## src/rtl/acondicionador_botones.sv

```systemverilog
// acondicionador_botones: per-channel 2-flop synchronizer and debounce FSM giving a clean level and a press pulse.
// Optional macro AUTOREPEAT_EN adds hold-to-repeat pulses on the channels selected by REP_MASK.
module acondicionador_botones #(
   parameter int               N_BTN      = 4,
   parameter int               DEB_CYCLES = 500000,
   parameter int               CNT_W      = 20,
   parameter int               REP_DELAY  = 25000000,
   parameter int               REP_PERIOD = 10000000,
   parameter logic [N_BTN-1:0] REP_MASK   = N_BTN'(2'b11)
) (
   input  logic             Clock,
   input  logic             reset,
   input  logic [N_BTN-1:0] btn_raw,
   output logic [N_BTN-1:0] nivel,
   output logic [N_BTN-1:0] pulso
);

   localparam logic [1:0] SUELTO     = 2'd0;
   localparam logic [1:0] VALIDA_ON  = 2'd1;
   localparam logic [1:0] PRESIONADO = 2'd2;
   localparam logic [1:0] VALIDA_OFF = 2'd3;

   localparam logic [CNT_W-1:0] DEB_LAST = CNT_W'(DEB_CYCLES - 1);

   if (DEB_CYCLES < 2 || (2 ** CNT_W) <= DEB_CYCLES || REP_PERIOD < 1 || REP_PERIOD > REP_DELAY)
   begin : g_param_check
      $error("acondicionador_botones: inconsistent debounce/repeat parameters");
   end

   logic [N_BTN-1:0] s1_q, s1_d;
   logic [N_BTN-1:0] s2_q, s2_d;

   always_comb begin
      s1_d = btn_raw;
      s2_d = s1_q;
   end

   always_ff @(posedge Clock or negedge reset) begin
      if (!reset) begin
         s1_q <= '0;
         s2_q <= '0;
      end else begin
         s1_q <= s1_d;
         s2_q <= s2_d;
      end
   end

   for (genvar gi = 0; gi < N_BTN; gi++) begin : g_ch
      logic [1:0]       state_q, state_d;
      logic [CNT_W-1:0] cnt_q, cnt_d;
      logic             nivel_q, nivel_d;
      logic             pulso_q, pulso_d;
      logic             press;
      logic             rep_pulse;

      always_comb begin
         state_d = state_q;
         cnt_d   = cnt_q;
         nivel_d = nivel_q;
         press   = 1'b0;
         case (state_q)
            SUELTO: begin
               cnt_d = '0;
               if (s2_q[gi]) state_d = VALIDA_ON;
            end
            VALIDA_ON: begin
               if (!s2_q[gi]) begin
                  state_d = SUELTO;
                  cnt_d   = '0;
               end else if (cnt_q == DEB_LAST) begin
                  state_d = PRESIONADO;
                  cnt_d   = '0;
                  nivel_d = 1'b1;
                  press   = 1'b1;
               end else begin
                  cnt_d = cnt_q + CNT_W'(1);
               end
            end
            PRESIONADO: begin
               cnt_d = '0;
               if (!s2_q[gi]) state_d = VALIDA_OFF;
            end
            default: begin
               // VALIDA_OFF: a return to 1 before the count completes is a release glitch
               if (s2_q[gi]) begin
                  state_d = PRESIONADO;
                  cnt_d   = '0;
               end else if (cnt_q == DEB_LAST) begin
                  state_d = SUELTO;
                  cnt_d   = '0;
                  nivel_d = 1'b0;
               end else begin
                  cnt_d = cnt_q + CNT_W'(1);
               end
            end
         endcase
      end

`ifdef AUTOREPEAT_EN
      if (REP_MASK[gi]) begin : g_rep
         localparam int RCNT_W = $clog2(REP_DELAY) + 1;
         logic [RCNT_W-1:0] rcnt_q, rcnt_d;
         logic              rep_fire;

         // Counts hold time while the debounced level stays high; reloads so later repeats are REP_PERIOD apart.
         always_comb begin
            rcnt_d   = '0;
            rep_fire = 1'b0;
            if (!press && nivel_q && nivel_d) begin
               if (rcnt_q == RCNT_W'(REP_DELAY - 1)) begin
                  rep_fire = 1'b1;
                  rcnt_d   = RCNT_W'(REP_DELAY - REP_PERIOD);
               end else begin
                  rcnt_d = rcnt_q + RCNT_W'(1);
               end
            end
         end

         always_ff @(posedge Clock or negedge reset) begin
            if (!reset) rcnt_q <= '0;
            else        rcnt_q <= rcnt_d;
         end

         assign rep_pulse = rep_fire;
      end else begin : g_norep
         assign rep_pulse = 1'b0;
      end
`else
      assign rep_pulse = 1'b0;
`endif

      assign pulso_d = press | rep_pulse;

      always_ff @(posedge Clock or negedge reset) begin
         if (!reset) begin
            state_q <= SUELTO;
            cnt_q   <= '0;
            nivel_q <= 1'b0;
            pulso_q <= 1'b0;
         end else begin
            state_q <= state_d;
            cnt_q   <= cnt_d;
            nivel_q <= nivel_d;
            pulso_q <= pulso_d;
         end
      end

      assign nivel[gi] = nivel_q;
      assign pulso[gi] = pulso_q;
   end

endmodule

```

## config.mk

```make
export PLATFORM = ihp-sg13g2
export DESIGN_NAME = acondicionador_botones
export DESIGN_NICKNAME = d
export VERILOG_FILES = /design/src/rtl/acondicionador_botones.sv
export SDC_FILE = /design/constraint.sdc
export NUM_CORES = 1
export LEC_CHECK = 0
export ABC_AREA = 0
export BUFFER_PORTS_ARGS = -buffer_cell sg13g2_buf_2
export CAP_MARGIN = 30
export CORE_MARGIN = 17
export CORE_UTILIZATION = 57
export DETAILED_ROUTE_END_ITERATION = 6
export GPL_ROUTABILITY_DRIVEN = 0
export PLACE_DENSITY_LB_ADDON = 0.25
export SYNTH_ARGS = -nofsm -noshare
export SYNTH_HDL_FRONTEND = slang
export SYNTH_SLANG_ARGS = --single-unit
export TNS_END_PERCENT = 1
```

## constraint.sdc

```tcl
create_clock -name Clock -period 1.3 [get_ports Clock]
set_input_delay 0.065 -clock Clock [delete_from_list [all_inputs] [get_ports Clock]]
set_output_delay 0.065 -clock Clock [all_outputs]
set_load 0.01 [all_outputs]
```

# After elaboration in Yosys (flattened, before gate mapping)
# Index checks and enable logic that the tools add are counted.
[totals] elab_cells=154 in_bits=6 out_inout_bits=8 regBits=104
[classes] n_reduce_logical=20 add_sub_neg=4 eq_ne=32 mux=76 bitwise=4
[ops] operator="20-bit 2-to-1 mux" count=12
[ops] operator="20-bit one-hot mux with 2 select lines" count=4
[ops] operator="20-bit by 1-bit adder with 20-bit output, second input constant" count=4
[ops] operator="20-bit by 19-bit equality test with 1-bit output, second input constant" count=4
[ops] operator="2-bit 2-to-1 mux" count=24
[ops] operator="4-bit AND reduction" count=8
[ops] operator="1-bit 2-to-1 mux" count=28
[ops] operator="2-bit inequality test, second input constant" count=12
[ops] operator="2-bit one-hot mux with 3 select lines" count=4
[ops] operator="4-bit nonzero test" count=4
[ops] operator="3-bit inequality test, second input constant" count=4
[ops] operator="2-bit by 1-bit equality test with 1-bit output, second input constant" count=4
[ops] operator="2-bit equality test, second input constant" count=4
[ops] operator="2-bit logical NOT" count=4
[ops] operator="2-bit by 1-bit inequality test with 1-bit output, second input constant" count=4
[ops] operator="1-bit one-hot mux with 2 select lines" count=4
[ops] operator="2-bit OR reduction" count=4
[ops] operator="1-bit NOT" count=4

# Depth between registers and ports, before layout
# Gate-level depths: netlist (run 1).
[logic_depth] word_depth=4 ltp_mapped=7 mapped_depth_nobuf=5

# Worst setup path after synthesis (run 1)
# OpenSTA, ideal clock, no wires.
[synth_path] path_kind="flip-flop to flip-flop" startpoint="reg g_ch[1].cnt_q[0]" endpoint="reg g_ch[1].cnt_q[18]" arrival_ns=1.034 period_less_slack_ns=1.155 setup_ns=0.120 required_time_ns=1.180 path_buffers=1 path_stages_with_launch=7 path_slack_ns=0.145 path_cell_list="dfrbpq_1 -> nand4_1 -> buf_4 -> nor4_2 -> nand4_1 -> xor2_1 -> nor2_2"
[synth_between] elab_chain_len=4 elab_cells_between_ends=6 classes_between="add/sub (1); eq/ne (1); mux (4)"
[synth_rtl] element="from (decl)" line_no="50" source="logic [CNT_W-1:0] cnt_q, cnt_d;"
[synth_rtl] element="from (signal assigned)" line_no="142" source="cnt_q <= cnt_d;"
[synth_rtl] element="20-bit by 1-bit adder with 20-bit output / 20-bit by 19-bit equality test with 1-bit output (equally long branches)"
[synth_rtl] element="20-bit 2-to-1 mux *" line_no="70, 88"
[synth_rtl] element="20-bit 2-to-1 mux (on tied branches)" line_no="85, 67"
[synth_rtl] element="20-bit one-hot mux with 2 select lines *" line_no="61" source="case (state_q)"
[synth_rtl] element="net g_ch[1].cnt_d[18]" line_no="50"
# Mark *: on every way through the listed nets, which the timed path passes. The rest lies on a longest branch.
# A chain may end at the register's enable or synchronous reset.

# Worst setup path after layout (run 1)
[layout_path] startpoint="reg g_ch[2].cnt_q[16]" endpoint="reg g_ch[2].nivel_q"
[layout_between] elab_chain_len=2
[layout_rtl] element="from (decl)" line_no="50"
[layout_rtl] element="from (signal assigned)" line_no="142"
[layout_rtl] element="20-bit by 19-bit equality test with 1-bit output" line_no="70, 88"
[layout_rtl] element="4-bit AND reduction (no line)"
[layout_rtl] element="to (signal assigned)" line_no="143" source="nivel_q <= nivel_d;"
[layout_rtl] element="to (decl)" line_no="51" source="logic nivel_q, nivel_d;"
# No other way between the ends.

==> results by group, run 1 <==
Outcome
  – Status: finished with violations
  – Violated checks: fanout limit

Cells and area
  – Design area: 0.009585 sq mm
  – Synthesis-to-layout area growth: 8.081%
  – Most common cell after layout, fill and taps aside: dfrbpq_1
  – ANT cells: 0
  – Most frequent cells in the layout: dfrbpq_1, nor2_1, xor2_1
  – Filler cells: 733
  – Share of cells above drive strength 1: 9.683%
  – Finished Layout Cells: 537
  – Nets: 537

Worst setup path
  – Crit path capture type: flip-flop
  – Arr. time, crit path: 1460 ps
  – CP top delay family: simple AND/OR/NAND/NOR gates
  – Worst path cell trace: nand4_1 > nor4_2 > nand4_1 > buf_2 > or2_1 > a22oi_1
  – Slowest cell on the critical path: nand4_1
  – Critical path launch point type: flip-flop
  – Buf/Inv on CP: 1
  – Most frequent CP cell: nand4_1
  – Crit path required time: 1510 ps
  – Class of the most critical setup path: reg -> reg
  – Slowest stage delay, CP: 240 ps
  – Crit Path Max Fanout: 4

STA
  – Final hold viol count: 0
  – RSZ-0062 raised after global routing: true
  – Setup_tns: 0 ps
  – Final Max Tran Viols: 0
  – Clock Skews: 5.919 ps
  – Pins over their fanout limit: 1
  – Slew HR: 90.17%
  – Final period util: 95.80%
  – Worst-margin pin slew: 246.4 ps
  – Post-route minimum period: 1245 ps
  – Fin worst setup slack: 54.64 ps
  – Final setup viols: 0
  – Achievable clock frequency: 803.0 MHz

Synth
  – Simple-gate portion of the synthesized area: 24.33%
  – Top FF cell, synth: dfrbpq_1
  – Yosys reg bits: 104
  – Largest family of logic cells by synthesized area: simple AND/OR/NAND/NOR gates
  – Yosys warns: 1
  – Post-synthesis cell count: 477
  – Sequential area share after synthesis: 57.45%
  – Synthesized cell area: 0.008869 sq mm
  – Synthesized area per cell: 18.59 sq um
  – Post-synthesis compound-gate area fraction: 1.124%
  – Netlist cell types: 30
  – Syn_nets: 483
  – Mux cell area share after synthesis: 0.2046%
  – XOR/XNOR share of the synthesized area: 12.93%

Pwr
  – Clock Power Share: 27.7%
  – Flop pwr share: 70.4%
  – Cell Pwr Density: 644.7 mW/mm^2
  – Final Power: 6.179 mW
  – Int Power: 5.324 mW
  – Leak: 385.7 nW
  – Comb pwr share: 1.9%
  – Net Switching: 854.5 uW
  – VDD IR max: 13430 uV
  – Sw frac: 13.83%

Drt
  – Drt pass-1 iters: 5
  – Routed Antenna Nets: 0
  – Metal2 WL: 6.491 mm
  – DR vias: 3309
  – WL/cell: 21.70 um
  – Metal3 Wirelength: 4.959 mm
  – Iter 0 DRT Violations: 186
  – Drt drc: 0
  – Detail Route Metal4 WL: 202 um
  – Final wirelength: 11.65 mm
  – Routed vias/inst: 6.162

Floorplan
  – Tap cells: 0
  – Top Ports: 14
  – Die Wd: 158.7 um
  – Row count: 32
  – Full die area: 0.02520 sq mm
  – Die Height: 158.7 um
  – Starting density of the core: 58.98%
  – Core Footprint: 0.01504 sq mm

Placed design
  – I/O Buffers: 13
  – Post-DP HPWL: 8.185 mm
  – Place WS: 50.23 ps
  – Placed cells: 503
  – DP Area: 0.009030 sq mm

GRT
  – GR Util All Layers: 6.711%
  – Grt total ovfl: 0
  – Initial antenna violation count: 0
  – Largest net degree at the start of global routing: 17
  – First-pass GRT wire length: 20.23 mm
  – Vias in the first global route: 3456

CTS
  – Clock slew at reported path FFs: 40 ps
  – H-tree depth: 4
  – Clk root buf: buf_4
  – Clk buf depth: 2
  – Worst-skew pair later-pin latency: 340 ps
  – CTS Buf Count: 17
  – Clock sink count: 104
  – CTS tree: built

Flow run
  – MaxCap Viol Count: 0

Hold path
  – Hold Path Class: in -> async
[per-stage QoR]
step	hold slack (ps)	utilization, %
floorplan	97.23	-
global placement	156.7	60.05
detailed placement	157.0	60.05
CTS	52.80	63.38
global route	47.70	63.74
finish	56.55	63.74
[worst register-to-register path: cells and delay by family (launching register included)]
family	cells	stage delay, ps
flip-flops	1	220
AND/OR/NAND/NOR	4	690
buffers and inverters	1	120
AO/OA/AOI/OAI	1	80
[worst paths after layout]
kind                                   start           endpoint  slack [ps]  depth (start not counted)
max                        g_ch[2].cnt_q[16]    g_ch[2].nivel_q          50                          6
min reg2reg                          s1_q[0]            s2_q[0]         190                          0
min in group Clock                btn_raw[3]            s1_q[3]         180                          2
min                                    reset  g_ch[2].cnt_q[11]          60                          2
max in group asynchronous              reset   g_ch[3].cnt_q[8]         900                          3
max reg2reg                g_ch[2].cnt_q[16]    g_ch[2].nivel_q          50                          6
[power by group through the flow]
stage	sequential (mW)	combinational, mW	clock, mW
final	4.35	0.116	1.71
after global routing	4.35	0.130	1.85
after CTS	4.35	0.118	1.74
after detailed placement	4.40	0.111	0
after global placement	4.40	0.108	0
after floorplan	4.40	0.0409	0
[cells in the mapped netlist (all sizes together), types with 3 or more instances]
| library cell | n | area [sq um] |
|---|---|---|
| nand4 | 27 | 293.9 |
| nor3 | 6 | 76.20 |
| xnor2 | 32 | 464.5 |
| xor2 | 47 | 682.2 |
| nand2b | 5 | 45.36 |
| dfrbpq | 104 | 5095 |
| nand2 | 36 | 261.3 |
| inv | 17 | 92.53 |
| and3 | 4 | 50.80 |
| or2 | 6 | 54.43 |
| nand3 | 24 | 217.7 |
| nor4 | 17 | 250.4 |
| buf | 28 | 259.5 |
| and2 | 7 | 63.50 |
| nor2b | 4 | 36.29 |
| nor2 | 94 | 693.1 |
| and4 | 4 | 58.06 |
| a22oi | 3 | 32.55 |
| o21ai | 5 | 45.36 |
| or4 | 3 | 43.55 |
[cell families after synthesis]
family                 after synthesis
buffers and inverters               45
AND/OR/NAND/NOR                    238
XOR/XNOR                            79
multiplexers                         1
AO/OA/AOI/OAI                       10
flip-flops                         104
[cell type report]
type / instances / area, sq um / area share (%)
inverter: 17 / 92.53 / 0.9654
timing repair buffer: 63 / 528.0 / 5.508
multi-input combinational: 328 / 3429 / 35.78
clock inverter: 8 / 43.55 / 0.4543
clock buffer: 17 / 391.9 / 4.089
sequential: 104 / 5100 / 53.21
[flip-flops by register name, indices dropped and copies added (netlist names)]
register      count
g_ch.cnt_q       80
g_ch.state_q      8
g_ch.nivel_q      4
g_ch.pulso_q      4
s1_q              4
s2_q              4
[timing repair]
action                                  in CTS  in global routing
hold buffers                                 4                  0
hold endpoints to repair                     4                  0
endpoints found under the setup margin       0                 28
setup buffers                                0                  5
gates resized for setup                      0                  5
[layer usage]
| layer | track usage [%] | share of wire (%) | up-vias |
|---|---|---|---|
| Metal2 | 17.35 | 56 | 1499 |
| Metal1 | - | - | 1767 |
| Metal3 | 10.25 | 43 | 43 |
| Metal4 | 0.1070 | 1.7 | 0 |
| Metal5 | 0 | 0 | - |
Note: power is estimated with default switching activity, not from simulation.
==> inputs of run 2 (changes only) <==
--- a/config.mk
+++ b/config.mk
@@ -10,6 +10,7 @@
 export CAP_MARGIN = 30
 export CORE_MARGIN = 17
 export CORE_UTILIZATION = 57
+export CTS_BUF_LIST = sg13g2_buf_8
 export DETAILED_ROUTE_END_ITERATION = 6
 export GPL_ROUTABILITY_DRIVEN = 0
 export PLACE_DENSITY_LB_ADDON = 0.25
==> results by group, run 2 (synthesized netlist as in run 1, its figures left out) <==
STA
  – Setup_tns: 0 ps (unchanged)
  – Worst-margin pin slew: 246.1 ps (was 246.4 ps)
  – Slew HR: 90.18% (was 90.17%)
  – RSZ-0062 raised after global routing: true (unchanged)
  – Final Hold Slack: 167.7 ps (was 56.55 ps)
  – Achievable clock frequency: 806.6 MHz (was 803.0 MHz)
  – Final period util: 95.37% (was 95.80%)
  – Pins over their fanout limit: 1 (unchanged)
  – Clock Skews: 6.287 ps (was 5.919 ps)
  – Post-route minimum period: 1240 ps (was 1245 ps)
  – Final hold viol count: 0 (unchanged)
  – Final Max Tran Viols: 0 (unchanged)
  – Final setup viols: 0 (unchanged)

GRT
  – Grt total ovfl: 0 (unchanged)
  – First-pass GRT wire length: 20.23 mm (unchanged)
  – Vias in the first global route: 3456 (unchanged)
  – Largest net degree at the start of global routing: 17 (unchanged)
  – Initial antenna violation count: 0 (unchanged)
  – GR Util All Layers: 6.711% (unchanged)

Placed design
  – Post-DP HPWL: 8.185 mm (unchanged)
  – I/O Buffers: 13 (unchanged)

Floorplan
  – Core Footprint: 0.01504 sq mm (unchanged)
  – Tap cells: 0 (unchanged)
  – Die Wd: 158.7 um (unchanged)
  – Die Height: 158.7 um (unchanged)
  – Top Ports: 14 (unchanged)
  – Row count: 32 (unchanged)
  – Full die area: 0.02520 sq mm (unchanged)
  – Starting density of the core: 58.98% (unchanged)

Cells and area
  – Number of flip-flops in the largest register: 80 (unchanged)
  – Most common cell after layout, fill and taps aside: dfrbpq_1 (unchanged)
  – Finished Core Util: 63.80% (was 63.74%)
  – Nets: 537 (unchanged)
  – ANT cells: 0 (unchanged)
  – Share of cells above drive strength 1: 9.683% (unchanged)
  – Top Registers: g_ch.cnt_q: 80 flops, g_ch.state_q: 8 flops (unchanged)
  – Synthesis-to-layout area growth: 8.183% (was 8.081%)
  – Top reg by flops: g_ch.cnt_q (unchanged)
  – Most frequent cells in the layout: dfrbpq_1, nor2_1, xor2_1 (unchanged)

CTS
  – Worst-skew pair later-pin latency: 230 ps (was 340 ps)
  – Clk root buf: buf_8 (was buf_4)
  – Clock sink count: 104 (unchanged)
  – Clk buf depth: 2 (unchanged)
  – CTS tree: built (unchanged)
  – Clock slew at reported path FFs: 30 ps (was 40 ps)
  – H-tree depth: 4 (unchanged)
  – CTS Buf Count: 17 (unchanged)

Worst setup path
  – Crit Path Max Fanout: 4 (unchanged)
  – Arr. time, crit path: 1340 ps (was 1460 ps)
  – Slowest stage delay, CP: 240 ps (about the same)
  – Class of the most critical setup path: reg -> reg (unchanged)
  – Start of the worst register-to-register path: g_ch[2].cnt_q[16] (unchanged)
  – Critical path launch point type: flip-flop (unchanged)
  – Crit path required time: 1400 ps (was 1510 ps)
  – R2r worst-path depth: 6 (unchanged)
  – Buf/Inv on CP: 1 (unchanged)
  – CP top delay family: simple AND/OR/NAND/NOR gates (unchanged)
  – Terminus of the critical flop-to-flop path: g_ch[2].nivel_q (unchanged)
  – Crit path capture type: flip-flop (unchanged)
  – Most frequent CP cell: nand4_1 (unchanged)
  – Worst path cell trace: nand4_1 > nor4_2 > nand4_1 > buf_2 > or2_1 > a22oi_1 (unchanged)
  – Slowest cell on the critical path: nand4_1 (unchanged)
  – Internal reg-to-reg setup slack: 60 ps (was 50 ps)

Pwr
  – Cell Pwr Density: 647.0 mW/mm^2 (was 644.7 mW/mm^2)
  – VDD IR max: 13400 uV (was 13430 uV)
  – Comb pwr share: 1.9% (about the same)
  – Clock Power Share: 27.9% (was 27.7%)
  – Leak: 385.3 nW (was 385.7 nW)
  – Flop pwr share: 70.2% (was 70.4%)
  – Int Power: 5.353 mW (was 5.324 mW)
  – Net Switching: 854.6 uW (was 854.5 uW)
  – Sw frac: 13.77% (was 13.83%)

Drt
  – WL/cell: 21.71 um (was 21.70 um)
  – Drt drc: 0 (unchanged)
  – Final wirelength: 11.66 mm (was 11.65 mm)
  – DR vias: 3324 (was 3309)
  – Iter 0 DRT Violations: 188 (was 186)
  – Routed Antenna Nets: 0 (unchanged)
  – Drt pass-1 iters: 5 (unchanged)
  – Routed vias/inst: 6.190 (was 6.162)

Hold path
  – Hold Path Class: in -> async (unchanged)

Outcome
  – Status: finished with violations (unchanged)
  – Violated checks: fanout limit (unchanged)

Flow run
  – MaxCap Viol Count: 0 (unchanged)
[run 2: cell count changes in the layout (fill, tap and decap cells not counted)]
| cell | change |
|---|---|
| buf_4 | -1 |
| dfrbpq_2 | -1 |
| buf_1 | -1 |
| buf_2 | +1 |
| dfrbpq_1 | +1 |
| buf_8 | +1 |
[run 2: final cells by class]
cell class | instances | area [sq um]
inverter | 17 | 92.53
clock inverter | 8 | 43.55
fill | 734 | 5443
sequential | 104 | 5098
timing repair buffer | 63 | 529.8
multi-input combinational | 328 | 3429
clock buffer | 17 | 401.0
[run 2: worst register-to-register path, stage by stage (launching register included)]
cell      delay (ps)
dfrbpq_1         220
nand4_1          240
nor4_2           180
nand4_1          160
buf_2            120
or2_1            110
a22oi_1           80
[run 2: what timing repair did]
action | 4_1_cts | 5_1_grt
setup buffers | 0 | 5
endpoints found under the setup margin | 0 | 27
gates resized for setup | 0 | 5
endpoints found under the hold margin | 4 | 0
hold buffers | 4 | 0
[run 2: how the worst max path moves through the flow]
stage	startpoint	endpoint	slack (ps)	cells past startpoint
final	g_ch[2].cnt_q[16]	g_ch[2].nivel_q	60	6
after global routing	g_ch[2].cnt_q[1]	g_ch[2].nivel_q	-40	7
after CTS	g_ch[1].cnt_q[2]	g_ch[1].cnt_q[11]	9	5
after detailed placement	g_ch[1].cnt_q[2]	g_ch[1].cnt_q[18]	50	6
after global placement	g_ch[3].cnt_q[0]	g_ch[3].cnt_q[18]	70	6
after floorplan	g_ch[1].cnt_q[0]	g_ch[1].cnt_q[18]	150	6
[run 2: stage by stage]
stage / instance area, sq um / instances / worst slack [ps] / total power, mW
3_3_place_gp: 9030 / 503 / 74.41 / 4.508
3_5_place_dp: 9030 / 503 / 50.23 / 4.511
5_1_grt: 9595 / 537 / -38.85 / 6.361
6_report: 9595 / 537 / 60.15 / 6.208
2_1_floorplan: 8869 / 477 / 145.5 / 4.440
4_1_cts: 9540 / 532 / 8.655 / 6.240
[run 2: routing by layer]
metal   up-vias  GRT usage (%)  routed length, um
Metal1     1768              -                  -
Metal4        0         0.1070                251
Metal5        -              0                  0
Metal3       51          10.25               4954
Metal2     1505          17.35               6453
[run 2: power by group through the flow]
| stage | Clock, mW | Combinational (mW) | Sequential, mW |
|---|---|---|---|
| global route | 1.87 | 0.130 | 4.36 |
| global placement | 0 | 0.108 | 4.40 |
| detailed placement | 0 | 0.111 | 4.40 |
| CTS | 1.77 | 0.118 | 4.36 |
| floorplan | 0 | 0.0409 | 4.40 |
| finish | 1.73 | 0.116 | 4.36 |
==> inputs of run 3 (changes only) <==
--- a/config.mk
+++ b/config.mk
@@ -7,10 +7,10 @@
 export LEC_CHECK = 0
 export ABC_AREA = 0
 export BUFFER_PORTS_ARGS = -buffer_cell sg13g2_buf_2
-export CAP_MARGIN = 30
-export CORE_MARGIN = 17
+export CAP_MARGIN = 20
+export CORE_MARGIN = 18
 export CORE_UTILIZATION = 57
-export CTS_BUF_LIST = sg13g2_buf_8
+export CTS_BUF_LIST = sg13g2_buf_4
 export DETAILED_ROUTE_END_ITERATION = 6
 export GPL_ROUTABILITY_DRIVEN = 0
 export PLACE_DENSITY_LB_ADDON = 0.25
==> results by group, run 3 (synthesized netlist as in run 1, its figures left out) <==
Drt
  – Metal2 WL: 6.157 mm (was 6.453 mm)
  – Iter 0 DRT Violations: 182 (was 188)
  – Metal3 Wirelength: 4.661 mm (was 4.954 mm)
  – Detail Route Metal4 WL: 213 um (was 251 um)
  – Final wirelength: 11.03 mm (was 11.66 mm)
  – Routed vias/inst: 5.987 (was 6.190)
  – WL/cell: 20.58 um (was 21.71 um)
  – Drt drc: 0 (unchanged)
  – Drt pass-1 iters: 6 (was 5)
  – Routed Antenna Nets: 0 (unchanged)
  – Max Used Layer: Metal4 (unchanged)
  – DR vias: 3209 (was 3324)

STA
  – Final period util: 96.16% (was 95.37%)
  – Achievable clock frequency: 799.9 MHz (was 806.6 MHz)
  – RSZ-0062 raised after global routing: true (unchanged)
  – Post-route minimum period: 1250 ps (was 1240 ps)
  – Final Max Tran Viols: 0 (unchanged)
  – Worst-margin pin slew: 257.9 ps (was 246.1 ps)
  – Fin worst setup slack: 49.89 ps (was 60.15 ps)
  – Slew HR: 89.71% (was 90.18%)
  – Final setup viols: 0 (unchanged)
  – Clock Skews: 6.447 ps (was 6.287 ps)
  – Final hold viol count: 0 (unchanged)
  – Pins over their fanout limit: 1 (unchanged)
  – Final Hold Slack: 198.6 ps (was 167.7 ps)

Worst setup path
  – Crit Path Max Fanout: 8 (was 4)
  – Slowest cell on the critical path: nand4_1 (unchanged)
  – Start of the worst register-to-register path: g_ch[1].cnt_q[1] (was g_ch[2].cnt_q[16])
  – Buf/Inv on CP: 1 (unchanged)
  – Critical Path Start: g_ch[1].cnt_q[1] (was g_ch[2].cnt_q[16])
  – CP top delay family: simple AND/OR/NAND/NOR gates (unchanged)
  – Crit path required time: 1470 ps (was 1400 ps)
  – Slowest stage delay, CP: 240 ps (about the same)
  – Class of the most critical setup path: reg -> reg (unchanged)
  – Critical path launch point type: flip-flop (unchanged)
  – R2r worst-path depth: 6 (unchanged)
  – Crit path capture type: flip-flop (unchanged)
  – Arr. time, crit path: 1420 ps (was 1340 ps)
  – Worst path cell trace: nand4_1 > nor4_2 > buf_4 > nand4_1 > xor2_1 > nor2_2 (was nand4_1 > nor4_2 > nand4_1 > buf_2 > or2_1 > a22oi_1)
  – Most frequent CP cell: nand4_1 (unchanged)
  – Crit path depth: 6 (unchanged)

CTS
  – Clock slew at reported path FFs: 50 ps (was 30 ps)
  – Clk root buf: buf_4 (was buf_8)
  – Worst-skew pair later-pin latency: 290 ps (was 230 ps)
  – Clock sink count: 104 (unchanged)
  – Clk buf depth: 2 (unchanged)
  – CTS tree: built (unchanged)
  – CTS Buf Count: 17 (unchanged)
  – H-tree depth: 4 (unchanged)

Hold path
  – Hold_sp: s1_q[1]
  – Hold Path Class: reg -> reg (was in -> async)
  – Worst hold path cell count: 0

Floorplan
  – Top Ports: 14 (unchanged)
  – Row count: 32 (unchanged)
  – Tap cells: 0 (unchanged)
  – Starting density of the core: 58.98% (unchanged)
  – Die Height: 160.7 um (was 158.7 um)
  – Full die area: 0.02584 sq mm (was 0.02520 sq mm)
  – Die Wd: 160.7 um (was 158.7 um)
  – Core Footprint: 0.01504 sq mm (unchanged)

Cells and area
  – Synthesis-to-layout area growth: 6.465% (was 8.183%)
  – Share of cells above drive strength 1: 9.142% (was 9.683%)
  – Nets: 536 (was 537)
  – Multi-input combinational cell area: 0.003424 sq mm (was 0.003429 sq mm)
  – Most common cell after layout, fill and taps aside: dfrbpq_1 (unchanged)
  – Top Registers: g_ch.cnt_q: 80 flops, g_ch.state_q: 8 flops (unchanged)
  – Seq. cell area: 0.005095 sq mm (was 0.005098 sq mm)
  – Filler cells: 727 (was 734)
  – Number of flip-flops in the largest register: 80 (unchanged)
  – Most frequent cells in the layout: dfrbpq_1, nor2_1, xor2_1 (unchanged)
  – ANT cells: 0 (unchanged)
  – Top reg by flops: g_ch.cnt_q (unchanged)

Placed design
  – I/O Buffers: 13 (unchanged)
  – Place WS: 67.69 ps (was 50.23 ps)
  – Post-DP HPWL: 8.198 mm (was 8.185 mm)

GRT
  – Largest net degree at the start of global routing: 17 (unchanged)
  – GR Util All Layers: 6.194% (was 6.711%)
  – Grt total ovfl: 0 (unchanged)
  – First-pass GRT wire length: 19.06 mm (was 20.23 mm)
  – Vias in the first global route: 3307 (was 3456)
  – Initial antenna violation count: 0 (unchanged)

Pwr
  – Sw frac: 13.18% (was 13.77%)
  – Clock Power Share: 20.4% (was 27.9%)
  – Leak: 393.8 nW (was 385.3 nW)
  – Net Switching: 738.1 uW (was 854.6 uW)
  – Cell Pwr Density: 593.0 mW/mm^2 (was 647.0 mW/mm^2)
  – Comb pwr share: 2.1% (was 1.9%)
  – Flop pwr share: 77.5% (was 70.2%)
  – VDD IR max: 9498 uV (was 13400 uV)
  – Int Power: 4.861 mW (was 5.353 mW)

Outcome
  – Status: finished with violations (unchanged)
  – Violated checks: fanout limit (unchanged)

Flow run
  – MaxCap Viol Count: 0 (unchanged)
[run 3: power groups by stage]
| stage | Clock (mW) | Sequential [mW] | Combinational (mW) |
|---|---|---|---|
| after floorplan | 0 | 4.40 | 0.0409 |
| after global placement | 0 | 4.40 | 0.106 |
| after detailed placement | 0 | 4.40 | 0.108 |
| after CTS | 1.19 | 4.34 | 0.118 |
| after global routing | 1.31 | 4.33 | 0.131 |
| final | 1.14 | 4.34 | 0.116 |
[run 3: path summary, 6_finish.rpt]
path	end	slack, ps
min in group asynchronous	s2_q[0]	380
setup reg to reg	g_ch[1].cnt_q[18]	50
max in group asynchronous	g_ch[1].state_q[0]	470
setup / recovery	g_ch[1].cnt_q[18]	50
hold / removal	s2_q[1]	200
hold reg to reg	s2_q[1]	200
[run 3: timing repair]
action / in CTS / in global routing
setup buffers: 0 / 1
endpoints found under the hold margin: 8 / 0
setup endpoints to repair: 0 / 14
gates resized for setup: 0 / 2
hold buffers: 5 / 0
[run 3: cell type report]
class / count / share of cell area (%)
clock buffers: 17 / 2.613
clock inverters: 8 / 0.4612
inverters: 17 / 0.9800
multi-input cells: 328 / 36.26
flip-flops and latches: 104 / 53.96
repair buffers: 62 / 5.726
[run 3: routing by layer]
layer	vias up	track usage (%)
Metal4	0	0
Metal1	1766	-
Metal2	1405	16.09
Metal3	38	9.477
Metal5	-	0
[run 3: metrics by stage]
step	area [sq um]	power, mW	TNS [ps]	cells	utilization (%)
final	9442	5.600	0	536	62.79
after global routing	9442	5.771	-53.08	536	62.79
after floorplan	8869	4.440	0	477	-
after CTS	9420	5.645	0	535	62.64
after detailed placement	9048	4.510	0	505	60.17
after global placement	9048	4.507	0	505	60.17
